===== config.mk =====
export PLATFORM = ihp-sg13g2
export DESIGN_NAME = piso_serializer
export DESIGN_NICKNAME = d
export VERILOG_FILES = /design/src/rtl/piso_serializer_pkg.sv /design/src/rtl/piso_serializer_bit_timer.sv /design/src/rtl/piso_serializer.sv
export SDC_FILE = /design/constraint.sdc
export NUM_CORES = 1
export LEC_CHECK = 0
export BUFFER_PORTS_ARGS = -buffer_cell sg13g2_buf_4
export CAP_MARGIN = 0
export CORE_AREA = 25 25 88 91
export CTS_BUF_LIST = sg13g2_buf_4
export DETAILED_ROUTE_END_ITERATION = 12
export DIE_AREA = 0 0 113 116
export GPL_TIMING_DRIVEN = 1
export PLACE_DENSITY = 0.59
export SLEW_MARGIN = 10
export SYNTH_ARGS = -nofsm -noshare
export SYNTH_HDL_FRONTEND = slang
export SYNTH_SLANG_ARGS = --single-unit

===== constraint.sdc =====
create_clock -name C -period 1.08 [get_ports C]
set_input_delay 0.216 -clock C [delete_from_list [all_inputs] [get_ports C]]
set_output_delay 0.216 -clock C [all_outputs]
set_load 0.005 [all_outputs]

===== src/rtl/piso_serializer_pkg.sv =====
// Shared constants for the parallel-in serial-out serializer: FSM state encodings,
// the serial line idle level and a counter-width helper.
package piso_serializer_pkg;

  typedef enum logic [1:0] {
    IDLE  = 2'd0,
    START = 2'd1,
    DATA  = 2'd2,
    STOP  = 2'd3
  } state_t;

  localparam logic LINE_IDLE = 1'b1;

  // Width needed to hold 0..n-1, never less than one bit so n=1 stays legal.
  function automatic int width_of(input int n);
    return (n > 1) ? $clog2(n) : 1;
  endfunction

endpackage


===== src/rtl/piso_serializer_bit_timer.sv =====
// Bit-period timer: counts 0..DIV-1 and wraps, tick is high during count DIV-1.
// Held at zero while clr or R is asserted, so the first period after clear is a full DIV cycles.
module bit_timer
  import piso_serializer_pkg::*;
#(
  parameter int DIV = 4
) (
  input  logic C,
  input  logic R,
  input  logic clr,
  output logic tick
);

  localparam int CW = width_of(DIV);

  logic [CW-1:0] cnt;

  assign tick = (cnt == CW'(DIV - 1));

  always_ff @(posedge C) begin
    if (R || clr) begin
      cnt <= '0;
    end else if (tick) begin
      cnt <= '0;
    end else begin
      cnt <= cnt + 1'b1;
    end
  end

endmodule


===== src/rtl/piso_serializer.sv =====
// UART-style serializer: start bit 0, WIDTH data bits LSB first, stop bit 1, DIV cycles per bit.
// Q is registered; Rdy is high only in IDLE, and a word offered while busy is ignored.
module piso_serializer
  import piso_serializer_pkg::*;
#(
  parameter int WIDTH = 8,
  parameter int DIV   = 4
) (
  input  logic             C,
  input  logic             R,
  input  logic [WIDTH-1:0] D,
  input  logic             V,
  output logic             Rdy,
  output logic             Q,
  output logic             Busy
);

  localparam int IW = width_of(WIDTH);

  state_t           state_q, state_d;
  logic [WIDTH-1:0] sh_q, sh_d;
  logic [IW-1:0]    idx_q, idx_d;
  logic             q_q, q_d;
  logic             clr;
  logic             tick;

  bit_timer #(.DIV(DIV)) u_timer (
    .C    (C),
    .R    (R),
    .clr  (clr),
    .tick (tick)
  );

  always_ff @(posedge C) begin
    if (R) begin
      state_q <= IDLE;
      sh_q    <= '0;
      idx_q   <= '0;
      q_q     <= LINE_IDLE;
    end else begin
      state_q <= state_d;
      sh_q    <= sh_d;
      idx_q   <= idx_d;
      q_q     <= q_d;
    end
  end

  // Q is computed one cycle ahead so the registered line changes on the same edge as the state.
  always_comb begin
    state_d = state_q;
    sh_d    = sh_q;
    idx_d   = idx_q;
    q_d     = q_q;
    clr     = 1'b0;
    case (state_q)
      IDLE: begin
        clr = 1'b1;
        q_d = LINE_IDLE;
        if (V) begin
          sh_d    = D;
          idx_d   = '0;
          state_d = START;
          q_d     = 1'b0;
        end
      end
      START: begin
        if (tick) begin
          state_d = DATA;
          idx_d   = '0;
          q_d     = sh_q[0];
        end
      end
      DATA: begin
        if (tick) begin
          if (idx_q == IW'(WIDTH - 1)) begin
            state_d = STOP;
            q_d     = LINE_IDLE;
          end else begin
            idx_d = idx_q + 1'b1;
            sh_d  = sh_q >> 1;
            q_d   = sh_d[0];
          end
        end
      end
      STOP: begin
        if (tick) begin
          state_d = IDLE;
          q_d     = LINE_IDLE;
        end
      end
      default: begin
        state_d = IDLE;
        q_d     = LINE_IDLE;
      end
    endcase
  end

  assign Q    = q_q;
  assign Rdy  = (state_q == IDLE);
  assign Busy = (state_q != IDLE);

endmodule


===== ihp-sg13g2_excerpts/config.mk =====
# Excerpt of ihp-sg13g2/config.mk
# A value set with ?= is a default, which the design's own settings replace.
export DONT_USE_CELLS += \
sg13g2_lgcp_1 \
sg13g2_sighold \
sg13g2_slgcp_1 \
sg13g2_dfrbp_2
export CORE_MARGIN ?= 17.5
export PLACE_DENSITY ?= 0.65
export MIN_ROUTING_LAYER    ?= Metal2
export MAX_ROUTING_LAYER    ?= Metal5

===== ihp-sg13g2_excerpts/tech.lef =====
# Excerpt of ihp-sg13g2/lef/sg13g2_tech.lef
LAYER Metal1
  TYPE ROUTING ;
  DIRECTION HORIZONTAL ;
  PITCH 0.42 ;
  WIDTH 0.16 ;
END Metal1
LAYER Metal2
  TYPE ROUTING ;
  DIRECTION VERTICAL ;
  PITCH 0.48 ;
  WIDTH 0.20 ;
END Metal2
LAYER Metal3
  TYPE ROUTING ;
  DIRECTION HORIZONTAL ;
  PITCH 0.42 ;
  WIDTH 0.20 ;
END Metal3
LAYER Metal4
  TYPE ROUTING ;
  DIRECTION VERTICAL ;
  PITCH 0.48 ;
  WIDTH 0.20 ;
END Metal4
LAYER Metal5
  TYPE ROUTING ;
  DIRECTION HORIZONTAL ;
  PITCH 0.42 ;
  WIDTH 0.20 ;
END Metal5
# Excerpt of ihp-sg13g2/lef/sg13g2_stdcell.lef
SITE CoreSite
  CLASS CORE ;
  SIZE 0.48 BY 3.78 ;
END CoreSite

===== ihp-sg13g2_excerpts/setRC.tcl =====
# Excerpt of ihp-sg13g2/setRC.tcl
# kohm/um and pF/um, for estimates until the routed wires are extracted.
set_layer_rc -layer Metal2 -resistance 2.53519E-03 -capacitance 1.69121E-04
set_layer_rc -layer Metal3 -resistance 1.54329E-03 -capacitance 1.82832E-04
set_layer_rc -layer Metal4 -resistance 6.31424E-04 -capacitance 1.66454E-04
set_layer_rc -layer Metal5 -resistance 6.84051E-04 -capacitance 8.57431E-05
set_wire_rc -signal -resistance 2.07259E-03 -capacitance 1.73072E-04
set_wire_rc -clock -resistance 2.48603E-03 -capacitance 1.44812E-04

===== ihp-sg13g2_excerpts/cells.lib =====
/* Parts of the Liberty data used for synthesis and timing (excerpt, values as in the source). It
   holds, for a selection of cell families, the type with the most total area after synthesis of run
   1. It also covers part of the worst setup path after layout of run 1. Some of that path's arcs
   have their delay table, with only the index points near the path's slews and loads. Everything
   else is left out. */
/* ihp-sg13g2/lib/sg13g2_stdcell_typ_1p20V_25C.lib */
library (sg13g2_stdcell_typ_1p20V_25C) {
  delay_model : table_lookup;
  capacitive_load_unit (1,pf);
  leakage_power_unit : "1pW";
  time_unit : "1ns";
  voltage_unit : "1V";
  input_threshold_pct_fall : 50;
  input_threshold_pct_rise : 50;
  nom_temperature : 25;
  nom_voltage : 1.2;
  output_threshold_pct_fall : 50;
  output_threshold_pct_rise : 50;
  slew_lower_threshold_pct_fall : 20;
  slew_lower_threshold_pct_rise : 20;
  slew_upper_threshold_pct_fall : 80;
  slew_upper_threshold_pct_rise : 80;
  operating_conditions (sg13g2_stdcell_typ_1p20V_25C) {
    process : 1;
    temperature : 25;
    voltage : 1.2;
  }
  lu_table_template (TIMING_DELAY_7x7ds1) {
    variable_1 : input_net_transition;
    variable_2 : total_output_net_capacitance;
  }
  cell (sg13g2_a21oi_1) {
    area : 9.072;
    cell_leakage_power : 114.477;
    pin (Y) {
      direction : "output";
      function : "!((A1*A2)+B1)";
      timing () {
        related_pin : "A2";
        timing_sense : negative_unate;
        timing_type : combinational;
        cell_fall (TIMING_DELAY_7x7ds1) {
          index_1 ("0.0186, 0.0966");
          index_2 ("0.001, 0.0234, 0.039");
          values ( \
            "0.0437264, 0.138243, 0.202253", \
            "0.0725252, 0.175583, 0.240124" \
          );
        }
      }
    }
    pin (A1) {
      direction : "input";
      capacitance : 0.00301392;
    }
    pin (A2) {
      direction : "input";
      capacitance : 0.00304949;
    }
    pin (B1) {
      direction : "input";
      capacitance : 0.00287829;
    }
  }
  cell (sg13g2_buf_1) {
    area : 7.2576;
    pin (X) {
      direction : "output";
      function : "A";
      timing () {
        related_pin : "A";
        timing_sense : positive_unate;
        timing_type : combinational;
        cell_fall (TIMING_DELAY_7x7ds1) {
          index_1 ("0.0186, 0.0966, 0.174");
          index_2 ("0.0234, 0.039");
          values ( \
            "0.107891, 0.142774", \
            "0.142136, 0.177085", \
            "0.163464, 0.198522" \
          );
        }
      }
    }
    pin (A) {
      direction : "input";
      capacitance : 0.00226339;
    }
  }
  cell (sg13g2_dfrbpq_1) {
    area : 48.9888;
    cell_leakage_power : 510.516;
    pin (Q) {
      direction : "output";
      function : "IQ";
      timing () {
        related_pin : "CLK";
        timing_sense : non_unate;
        timing_type : rising_edge;
        cell_rise (TIMING_DELAY_7x7ds1) {
          index_1 ("0.0186, 0.0966, 0.174");
          index_2 ("0.001, 0.0234");
          values ( \
            "0.156312, 0.221556", \
            "0.193883, 0.259702", \
            "0.219552, 0.28525" \
          );
        }
      }
    }
    pin (CLK) {
      direction : "input";
      capacitance : 0.00276968;
    }
    pin (D) {
      direction : "input";
      capacitance : 0.00141962;
    }
    pin (RESET_B) {
      direction : "input";
      capacitance : 0.00508666;
    }
    ff (IQ,IQN) {
      clear : "RESET_B'";
      clocked_on : "CLK";
      next_state : "D";
    }
  }
  cell (sg13g2_mux2_1) {
    area : 18.144;
    pin (X) {
      direction : "output";
      function : "(!S*A0)+(S*A1)";
      timing () {
        related_pin : "A1";
        timing_sense : positive_unate;
        timing_type : combinational;
        cell_fall (TIMING_DELAY_7x7ds1) {
          index_1 ("0.0186, 0.0966");
          index_2 ("0.001, 0.0234");
          values ( \
            "0.0969935, 0.171768", \
            "0.128675, 0.204437" \
          );
        }
      }
    }
    pin (A0) {
      direction : "input";
      capacitance : 0.00278055;
    }
    pin (A1) {
      direction : "input";
      capacitance : 0.00288461;
    }
    pin (S) {
      direction : "input";
      capacitance : 0.00505031;
    }
  }
  cell (sg13g2_nand2_1) {
    area : 7.2576;
    cell_leakage_power : 81.2456;
    pin (Y) {
      direction : "output";
      function : "!(A*B)";
      timing () {
        related_pin : "B";
        timing_sense : negative_unate;
        timing_type : combinational;
        cell_rise (TIMING_DELAY_7x7ds1) {
          index_1 ("0.0186, 0.0966, 0.174");
          index_2 ("0.001, 0.0234");
          values ( \
            "0.0264791, 0.090237", \
            "0.0522366, 0.133473", \
            "0.0659379, 0.1681" \
          );
        }
      }
    }
    pin (A) {
      direction : "input";
      capacitance : 0.00288593;
    }
    pin (B) {
      direction : "input";
      capacitance : 0.00297812;
    }
  }
  cell (sg13g2_nand2b_1) {
    area : 9.072;
    pin (Y) {
      direction : "output";
      function : "!(!A_N*B)";
      timing () {
        related_pin : "B";
        timing_sense : negative_unate;
        timing_type : combinational;
        cell_fall (TIMING_DELAY_7x7ds1) {
          index_1 ("0.0966, 0.174");
          index_2 ("0.001, 0.0234");
          values ( \
            "0.0611691, 0.167966", \
            "0.0754259, 0.198831" \
          );
        }
      }
    }
    pin (A_N) {
      direction : "input";
      capacitance : 0.00224218;
    }
    pin (B) {
      direction : "input";
      capacitance : 0.00302537;
    }
  }
}

======== The excerpt's cells in the synthesized netlist of run 1 ========
cells by type
  cell type         number  area (µm²)
  dfrbpq_1          16      783.8
  nand2_1           19      137.9
  a21oi_1           14      127.0
  mux2_1            7       127.0
  buf_1             3       21.8
  nand2b_1          2       18.1
  other types (20)  45      446.3
  total             106     1,661.9

======== Worst setup path after layout of run 1, arc by arc ========
Loads are pin plus wire capacitance. Wire resistance can move a delay away from a plain table lookup.
launch
  kind .................................... register to register
  clock arrival at the launching flip-flop .. 0.1814 ns
arc by arc
  cell type  pins    edges       wire delay to the input (ns)  input transition (ns)  output load (pF)  cell delay (ns)
  dfrbpq_1   CLK->Q  rise->rise  0.0000                        0.0351                 0.0152            0.2056
  buf_1      A->X    rise->rise  0.0001                        0.0700                 0.0236            0.1382
  nand2b_1   B->Y    rise->fall  0.0002                        0.1027                 0.0116            0.1133
  buf_1      A->X    fall->fall  0.0000                        0.0847                 0.0322            0.1560
  nand2_1    B->Y    fall->rise  0.0009                        0.1055                 0.0048            0.0679
  a21oi_1    A2->Y   rise->fall  0.0000                        0.0484                 0.0046            0.0702
  mux2_1     A1->X   fall->fall  0.0000                        0.0543                 0.0019            0.1144
end of the path
  arrival time ............................ 1.0484 ns
  required time ........................... 1.1465 ns
  slack ................................... 0.0981 ns

==> metrics.yaml, run 1 <==
die:
  tap_cells: 0
  die_w_um: 113
  die_y_um: 116
  core_area_um2: 4010
  initial_core_util_pct: 41.4
  die-area_um2: 13100
  io_pins: 14
  rows: 17
yosys:
  syn_avg_cell_area_um2: 15.7
  synth_cell_type_count: 26
  ys_warn_count: 1
  yosysTopAreaCell: "dfrbpq_1"
  ys_seq_area_share_pct: 47.2
  yosysTopAreaCellShare_pct: 47.2
  synth_area_leaders: "dfrbpq_1 47%, nand2_1 8.3%, a21oi_1 7.6%"
  ys_ff_latch: 16
  synthesis.area_um2: 1660
  synth_cells: 106
critical_path:
  required_ns: 1.15
  cp_common_cell: "buf_1"
  reg2regPathDepth: 6
  crit_chain: "buf_1 -> nand2b_1 -> buf_1 -> nand2_1 -> a21oi_1 -> mux2_1"
  r2r-start: "state_q[1]"
  arrival_ns: 1.05
  startpoint_type: "register"
  critPathCaptureType: "register"
  worst_path_largest_cell_delay_ns: 0.21
  cp_slowest_cell: "dfrbpq_1"
  cp_max_fo: 7
  r2r_setup_slack_ns: 0.1
  critPathTopFamily: "buffers and inverters"
  cp.buffers_inverters: 2
  path_class: "reg -> reg"
  r2r_end: "sh_q[6]"
clocking:
  cts_setup_buffers: 0
  cts-resized-gates: 0
  clk_pin_slew_ns: 0.04
  h-tree-depth: 2
  cts.hold.buffers_added: 0
  worstSkewPairLatency_ns: 0.18
  clock-sinks: 16
  cts_root_buf: "buf_4"
  cts_buffers: 5
  clk_path_buf_depth: 2
  cts_tree: "done"
sta:
  slew_headroom_pct: 92.7
  finalWorstSetupSlack_ns: 0.0981
  timing.final.hold_violations: 0
  slew_violations: 0
  fin_crit_ns: 0.982
  fin_crit_sh_pct: 90.9
  fin_tns_setup_ns: 0
  worst_pin_slew_ns: 0.184
  clock.fmax_mhz: 1020
  setup_violations: 0
  skew_ns: 0.00141
  grt_setup_unrepaired: "false"
  drv_fanout: 0
layout:
  n_antenna_cell: 0
  area_delta_synth_final_pct: 22.6
  fin_nets: 157
  fillers: 252
  drive_above_1_share_pct: 14.6
  layout.cells.non_filler: 144
global_route:
  grt_overflow: 0
  grt_pass1_wl_mm: 4.38
  grt_start_max_net_pins: 9
  track_usage_pct: 3.19
  grt_pass1_vias: 740
  antenna_found_initial: 0
drt:
  wl_metal2_mm: 1.67
  wl_metal3_mm: 1.07
  finalWirelength_mm: 2.78
  route.detailed.drc: 0
  vias: 764
  post_drt_wl_per_cell_um: 19.3
  via_per_inst: 5.31
  drt_iter0_markers: 26
  wl_metal4_um: 42
  drt-pass1-iter-count: 4
  antenna_left: 0
placed_design:
  pre_cts_ws_ns: 0.106
  place_hpwl_mm: 2.18
  port_buffers: 13
  dp.cells: 139
  gp_congestion: 0.458
worst_hold_path:
  min_path_cells: 3
  min-delay-start: "D[7]"
  min_path_type: "in -> reg"
  worstHoldEndpoint: "sh_q[7]"
power:
  powerDensity_nw_per_um2: 620
  vdd_ir_drop_max_v: 0.00285
  p_leak_uw: 0.129
run_status:
  outcome: "finished, final reports clean"
flow_run:
  drv_cap: 0
==> Yosys cell counts <==
master and number:
nand3b_1 1, nand2_1 19, a21o_1 1, nand2_2 1
xor2_1 1, nor2_1 4, a221oi_1 1, o21ai_1 2
a22oi_1 2, inv_1 6, nor2b_1 6, buf_1 3
buf_8 2, and3_1 1, nor2b_2 1, dfrbpq_1 16
mux2_1 7, nand3_1 5, or2_1 2, tiehi 1
nor4_1 2, nand2b_1 2, nor3_1 4, and2_1 1
a21oi_1 14, xnor2_1 1
==> registers in the layout, indices dropped and copies added, names as in the netlist <==
name	cells
sh_q	8
idx_q	3
state_q	2
u_timer.cnt	2
Q	1
==> worst min-delay path: stages <==
cell and delay (ns):
buf_4 0.06, nand3_1 0.04, a21oi_1 0.06
==> report_power, final <==
| group | switching, µW | internal, µW | total, µW |
|---|---|---|---|
| Combinational | 49.1 | 67.3 | 116 |
| Clock | 129 | 169 | 299 |
| Sequential | 12.7 | 835 | 848 |
| Total | 191 | 1070 | 1260 |
==> placed cells by master, fill, tap and decap left out, types with 2 or more instances in the layout <==
| cell type | synthesis | layout |
|---|---|---|
| nand2_1 | 19 | 19 |
| buf_4 | 0 | 18 |
| dfrbpq_1 | 16 | 16 |
| tiehi | 1 | 16 |
| a21oi_1 | 14 | 14 |
| buf_1 | 3 | 9 |
| mux2_1 | 7 | 7 |
| inv_1 | 6 | 6 |
| nor2b_1 | 6 | 6 |
| nand3_1 | 5 | 5 |
| nor2_1 | 4 | 4 |
| nor3_1 | 4 | 4 |
| nand2b_1 | 2 | 2 |
| a22oi_1 | 2 | 2 |
| or2_1 | 2 | 2 |
| nor4_1 | 2 | 2 |
| o21ai_1 | 2 | 2 |
==> stage by stage <==
step                      utilization (%)  hold slack (ns)  instance area (µm²)  power [µW]
after floorplan                         -            0.275                 1770         927
after global placement               49.0            0.290                 1960         972
after detailed placement             49.0            0.297                 1960         973
after CTS                            50.8            0.216                 2040        1280
after global routing                 50.8            0.215                 2040        1320
final                                50.8            0.218                 2040        1260
==> area by class of cell <==
cell class                 instances  area [µm²]  share of cell area [%]
clock buffer                       5        72.6                    3.56
timing repair buffer              23         263                    12.9
multi-input combinational         78         769                    37.8
tie                               16         116                    5.70
sequential                        16         784                    38.5
inverter                           6        32.7                    1.60
==> how the worst max path moves through the flow <==
stage               start  endpoint  slack, ns  cells past startpoint
4_1_cts        state_q[0]      Busy       0.04                      4
2_1_floorplan  state_q[1]   sh_q[2]       0.09                      5
3_5_place_dp   state_q[1]   sh_q[6]       0.11                      6
5_1_grt        state_q[1]   sh_q[6]       0.01                      6
3_3_place_gp   state_q[1]   sh_q[3]       0.13                      6
6_report       state_q[1]   sh_q[6]        0.1                      6
==> routing by layer <==
| layer | share of wire, % | vias to the layer above | GRT usage [%] |
|---|---|---|---|
| Metal1 | - | 431 | - |
| Metal2 | 60 | 320 | 8.47 |
| Metal3 | 38 | 13 | 4.65 |
| Metal4 | 1.5 | 0 | 0 |
| Metal5 | 0 | - | 0 |
==> kinds of logic after synthesis <==
| kind of cell | synth area share [%] |
|---|---|
| simple gates | 25.2 |
| compound gates | 11.7 |
| flops | 47.2 |
| buf+inv | 6.11 |
| mux | 7.64 |
| xor+xnor | 1.75 |
| other cells | 0.437 |
No activity file was read; power rests on OpenSTA's default activity.
==> run 2, diff against run 1 <==
SYNTH_HIERARCHICAL = 1   (was not set)
==> run 2 against run 1 <==
Effect of this change: sequential power shrank 0.7%; worst hold slack lost 0.022 ns; combinational power shrank 6%; fmax shrank 0.75%; clock power grew 2%; critical endpoint is now Rdy; synthesized cell count shrank 0.94%; critical path type is now reg -> out; highest routed layer unchanged; register-to-register slack is essentially flat; non-clock buffer count shrank 1; core utilization grew 0.091 points.
==> metrics.yaml, run 2 <==
critical_path:
  crit_start: "state_q[0]"
  arrival_ns: 0.77  # -0.28 ns
  path_class: "reg -> out"
  cp_slowest_cell: "dfrbpq_2"
  worst_path_largest_cell_delay_ns: 0.20  # about the same
  required_ns: 0.86  # -0.29 ns
  crit_chain: "or2_1 -> inv_1 -> buf_2 -> buf_4"
  cp_max_fo: 4  # -3
  critPathCaptureType: "output port"
  startpoint_type: "register"
  r2r-start: "u_timer/cnt[0]"
power:
  vdd_ir_drop_max_v: 0.00569  # +99%
  p_leak_uw: 0.132  # +2.1%
  powerDensity_nw_per_um2: 615  # -0.73%
sta:
  setup_violations: 0  # unchanged
  fin_crit_ns: 0.989  # +0.00741 ns
  drv_fanout: 0  # unchanged
  slew_headroom_pct: 91.9  # -0.78 points
  skew_ns: 0.00542  # +0.00401 ns
  fin_crit_sh_pct: 91.6  # +0.69 points
  holdWs_ns: 0.196  # -0.0223 ns
  clock.fmax_mhz: 1010  # -0.75%
  slew_violations: 0  # unchanged
  fin_tns_setup_ns: 0  # unchanged
  worst_pin_slew_ns: 0.203  # +0.0196 ns
  grt_setup_unrepaired: "false"
  timing.final.hold_violations: 0  # unchanged
drt:
  vias: 752  # -1.6%
  post_drt_wl_per_cell_um: 19.9  # +3.0%
  finalWirelength_mm: 2.82  # +1.6%
  drt-pass1-iter-count: 4  # unchanged
  route.detailed.drc: 0  # unchanged
  via_per_inst: 5.30  # -0.18%
  wl_metal4_um: 15  # -64%
  wl_metal2_mm: 1.74  # +4.6%
  antenna_left: 0  # unchanged
  wl_metal3_mm: 1.06  # -0.56%
  drt_iter0_markers: 74  # +180%
global_route:
  grt_overflow: 0  # unchanged
  grt_pass1_wl_mm: 4.78  # +9.0%
  grt_pass1_vias: 767  # +3.6%
  antenna_found_initial: 0  # unchanged
  grt_start_max_net_pins: 9  # unchanged
  track_usage_pct: 3.44  # +0.25 points
die:
  initial_core_util_pct: 41.8  # +0.36 points
  tap_cells: 0  # unchanged
  rows: 17  # unchanged
  die_y_um: 116  # unchanged
  io_pins: 14  # unchanged
  core_area_um2: 4010  # unchanged
  die-area_um2: 13100  # unchanged
  die_w_um: 113  # unchanged
worst_hold_path:
  min_path_type: "in -> reg"
  min-delay-start: "R"
layout:
  reg.largest.list: "sh_q: 8 flops, idx_q: 3 flops"
  area_delta_synth_final_pct: 21.8
  top_register: "sh_q"
  largest_reg_flops: 8  # unchanged
  final_cell_mix: "18 x nand2_1, 18 x buf_4, 16 x tiehi, 15 x dfrbpq_1, 14 x a21oi_1"
  fin_nets: 155  # -1.3%
  n_antenna_cell: 0  # unchanged
  drive_above_1_share_pct: 16.2  # +1.6 points
clocking:
  cts_setup_buffers: 0  # unchanged
  clk_path_buf_depth: 2  # unchanged
  clock-sinks: 16  # unchanged
  cts.hold.buffers_added: 0  # unchanged
  cts_tree: "done"
  cts_root_buf: "buf_4"
  cts-resized-gates: 0  # unchanged
  worstSkewPairLatency_ns: 0.19  # about the same
  cts_buffers: 5  # unchanged
  h-tree-depth: 2  # unchanged
  clk_pin_slew_ns: 0.04  # about the same
yosys:
  synth_most_common_cell: "nand2_1"
  ys_warn_count: 4  # +3
  synth_ff_type: "dfrbpq_1"
  ys_ff_latch: 16  # unchanged
  ys_seq_area_share_pct: 46.8  # -0.41 points
  yosysTopAreaCell: "dfrbpq_1"
  synthesis.area_um2: 1680  # +0.87%
  netlist_top_cells_count: "18 x nand2_1, 16 x dfrbpq_1, 14 x a21oi_1"
  synth_cell_type_count: 22  # -15%
  yosysTopAreaCellShare_pct: 46.8  # -0.41 points
  synth_cells: 105  # -0.94%
  synth_area_leaders: "dfrbpq_1 47%, mux2_1 9.7%, nand2_1 7.8%"
  syn_avg_cell_area_um2: 16.0  # +1.8%
placed_design:
  gp_congestion: 0.458  # about the same
  port_buffers: 13  # unchanged
  place_hpwl_mm: 2.20  # +0.65%
flow_run:
  drv_cap: 0  # unchanged
run_status:
  outcome: "finished, final reports clean"
[run 2: changes by cell type after synthesis, moves of 2 or more]
cell,previous run,this run
a22oi_1,2,0
nor4_1,2,0
mux2_1,7,9
nand3_1,5,7
buf_8,2,0
[run 2: worst max-delay path: cells and delay by family (launching register included)]
family | cells | cell delay [ns]
buf+inv | 3 | 0.25
simple gates | 1 | 0.14
flops | 1 | 0.20
[run 2: worst paths after layout]
path	to	slack, ns	cells after the start
max	Rdy	0.09	4
min	u_timer/cnt[1]	0.20	2
max reg2reg	idx_q[1]	0.10	5
min reg2reg	u_timer/cnt[0]	0.29	1
[run 2: cell families (layout without fill, tap and decap cells)]
kind of cell	after synthesis	count (layout)	share of synthesized area, %
AND/OR/NAND/NOR	50	50	25.8
multiplexers	9	9	9.74
AO/OA/AOI/OAI	17	17	9.52
flip-flops	16	16	46.8
other	2	16	0.866
buffers and inverters	9	32	5.63
XOR/XNOR	2	2	1.73
[run 2: cell type report]
cell class	instances	area, µm²
tie	16	116
inverter	5	27.2
fill	237	1970
timing repair buffer	22	256
clock buffer	5	72.6
multi-input combinational	78	784
sequential	16	786
[run 2: where the power goes]
| part | internal [µW] | switching (µW) |
|---|---|---|
| sequential | 831 | 10.3 |
| combinational | 62.2 | 46.9 |
| clock | 169 | 135 |
[run 2: stage by stage]
step                worst slack [ns]  std cells  util [%]  instance area [µm²]  power, µW
floorplan                     0.0739        119         -                 1780        920
global placement               0.151        137      49.0                 1970        957
detailed placement             0.117        137      49.0                 1970        958
CTS                           0.0280        142      50.8                 2040       1270
global route                  0.0203        142      50.9                 2040       1310
finish                        0.0907        142      50.9                 2040       1260
[run 2: layer usage]
metal   share of wire, %  up-vias  global-route usage, %
Metal5                 0        -                      0
Metal4              0.53        0                      0
Metal3                38        8                   4.93
Metal2                62      322                   9.25
Metal1                 -      422                      -
==> run 3, diff against run 2 <==
PLACE_DENSITY = not set   (was 0.59)
PLACE_DENSITY_LB_ADDON = 0.05   (was not set)
clock period = 0.82 ns   (was 1.08 ns; I/O delays follow)
==> run 3 against run 2 <==
Effect of this change: sequential power up 32%; clock power increased by 39%; clock skew about the same; flip-flop and latch count did not move; critical path type is now reg -> reg; largest power group unchanged; wire length increased by 6.5%; core utilization rose by 4.8 points; via count is 4.9% higher; the run now ends with setup timing unresolved; setup slack got worse by 0.14 ns.
==> metrics.yaml, run 3 (synthesis gave the netlist of run 2 again) <==
die:
  tap_cells: 0  # unchanged
  initial_core_util_pct: 41.8  # unchanged
  die_y_um: 116  # unchanged
  core_area_um2: 4010  # unchanged
  rows: 17  # unchanged
  die-area_um2: 13100  # unchanged
  io_pins: 14  # unchanged
  die_w_um: 113  # unchanged
sta:
  worst_pin_slew_ns: 0.155  # -0.0479 ns
  fin_crit_ns: 0.873
  finalWorstSetupSlack_ns: -0.0532  # -0.144 ns
  grt_setup_unrepaired: "true"
  timing.final.hold_violations: 0  # unchanged
  drv_fanout: 0  # unchanged
  skew_ns: 0.00504  # -0.000380 ns
  slew_headroom_pct: 93.8  # +1.9 points
  clock.fmax_mhz: 1150
  fin_crit_sh_pct: 106
  slew_violations: 0  # unchanged
  setup_violations: 12  # +12
clocking:
  clk_path_buf_depth: 2  # unchanged
  clock-sinks: 16  # unchanged
  clk_pin_slew_ns: 0.04  # about the same
  cts_buffers: 5  # unchanged
  cts_root_buf: "buf_4"
  cts_tree: "done"
  cts.hold.buffers_added: 0  # unchanged
  worstSkewPairLatency_ns: 0.18  # about the same
  h-tree-depth: 2  # unchanged
global_route:
  track_usage_pct: 3.44  # +0.0078 points
  grt_overflow: 0  # unchanged
  grt_start_max_net_pins: 9  # unchanged
  antenna_found_initial: 0  # unchanged
  grt_pass1_vias: 815  # +6.3%
  grt_pass1_wl_mm: 4.88  # +2.1%
placed_design:
  port_buffers: 13  # unchanged
  gp_congestion: 0.468  # +2.3%
  place_hpwl_mm: 2.25  # +2.3%
drt:
  finalWirelength_mm: 3.00  # +6.5%
  post_drt_wl_per_cell_um: 19.0  # -4.3%
  drt-pass1-iter-count: 4  # unchanged
  via_per_inst: 4.99  # -5.7%
  antenna_left: 0  # unchanged
  route.detailed.drc: 0  # unchanged
  drt_iter0_markers: 25  # -66%
  vias: 789  # +4.9%
layout:
  n_antenna_cell: 0  # unchanged
  utilization_pct: 55.7  # +4.8 points
  area_delta_synth_final_pct: 33.1
  final_cell_mix: "17 x nand2_1, 17 x buf_4, 16 x tiehi, 16 x buf_1"
  fin_nets: 169  # +9.0%
  reg.largest.list: "sh_q: 8 flops, idx_q: 3 flops"
  drive_above_1_share_pct: 21.5  # +5.3 points
  largest_reg_flops: 8  # unchanged
  top_register: "sh_q"
power:
  p_int_uw: 1430  # +34%
  p_comb_share_pct: 10.2  # +1.5 points
  vdd_ir_drop_max_v: 0.00591  # +3.9%
  p_total_uw: 1700  # +36%
  powerDensity_nw_per_um2: 764  # +24%
  p_clk_share_pct: 24.8  # +0.5 points
  p_sw_uw: 276  # +43%
  power_frac_seq_pct: 65.0  # -2.0 points
  p_sw_share_pct: 16.2  # +0.83 points
  p_leak_uw: 0.119  # -9.8%
critical_path:
  cp_slowest_cell: "dfrbpq_2"
  worst_path_largest_cell_delay_ns: 0.19  # about the same
  startpoint_type: "register"
  critPathCaptureType: "register"
  arrival_ns: 0.94  # +0.17 ns
  cp_max_fo: 7  # +3
  crit_chain: "nor2b_2 -> nand3_1 -> nand2_2 -> mux2_1"
  required_ns: 0.89  # +0.03 ns
  path_class: "reg -> reg"
  r2r_setup_slack_ns: -0.05  # -0.15 ns
worst_hold_path:
  min_path_type: "in -> reg"
flow_run:
  drv_cap: 0  # unchanged
run_status:
  outcome: "finished with violations"
  failed_checks: "setup timing"
## run 3: stage by stage
| step | instance area (µm²) | hold WS (ns) | instances | setup WS [ns] | setup TNS (ns) |
|---|---|---|---|---|---|
| 3_3_place_gp | 2060 | 0.299 | 147 | -0.0495 | -0.428 |
| 4_1_cts | 2180 | 0.133 | 156 | -0.0759 | -0.639 |
| 2_1_floorplan | 1800 | 0.220 | 119 | -0.149 | -1.07 |
| 3_5_place_dp | 2060 | 0.302 | 147 | -0.0706 | -0.510 |
| 6_report | 2230 | 0.139 | 158 | -0.0532 | -0.464 |
| 5_1_grt | 2230 | 0.135 | 158 | -0.113 | -1.36 |
## run 3: critical path, delay by kind of cell, from the launching register on
| family | cells | cell delay [ns] |
|---|---|---|
| mux | 1 | 0.19 |
| simple gates | 3 | 0.39 |
| flops | 1 | 0.19 |
## run 3: timing repair
item,CTS,global route
gates resized for setup,6,5
pin swaps,2,2
setup buffers,2,2
setup endpoints to repair,14,15
## run 3: cell type report
cell class	instances	area, µm²
multi-input cells	78	795
fillers	243	1780
repair buffers	36	421
flip-flops and latches	16	787
tie cells	16	116
clock inverters	2	10.9
clock buffers	5	72.6
inverters	5	29.0
## run 3: power by group through the flow
stage | registers [µW] | logic (µW) | clock network, µW
global route | 1110 | 190 | 469
CTS | 1110 | 159 | 441
finish | 1110 | 173 | 423
detailed placement | 1120 | 153 | 0
global placement | 1120 | 152 | 0
floorplan | 1120 | 97.7 | 0
## run 3: worst paths after layout
path | from | cells after the start | endpoint
setup / recovery | state_q[1] | 4 | sh_q[5]
hold / removal | R | 2 | u_timer/cnt[1]
setup reg to reg | state_q[1] | 4 | sh_q[5]
hold reg to reg | sh_q[7] | 2 | sh_q[7]
## run 3: metal layers
metal | GRT usage, % | wire, µm | vias to the layer above
Metal1 | - | - | 454
Metal4 | 0 | 0 | 0
Metal3 | 5.43 | 1240 | 2
Metal5 | 0 | 0 | -
Metal2 | 8.65 | 1760 | 333
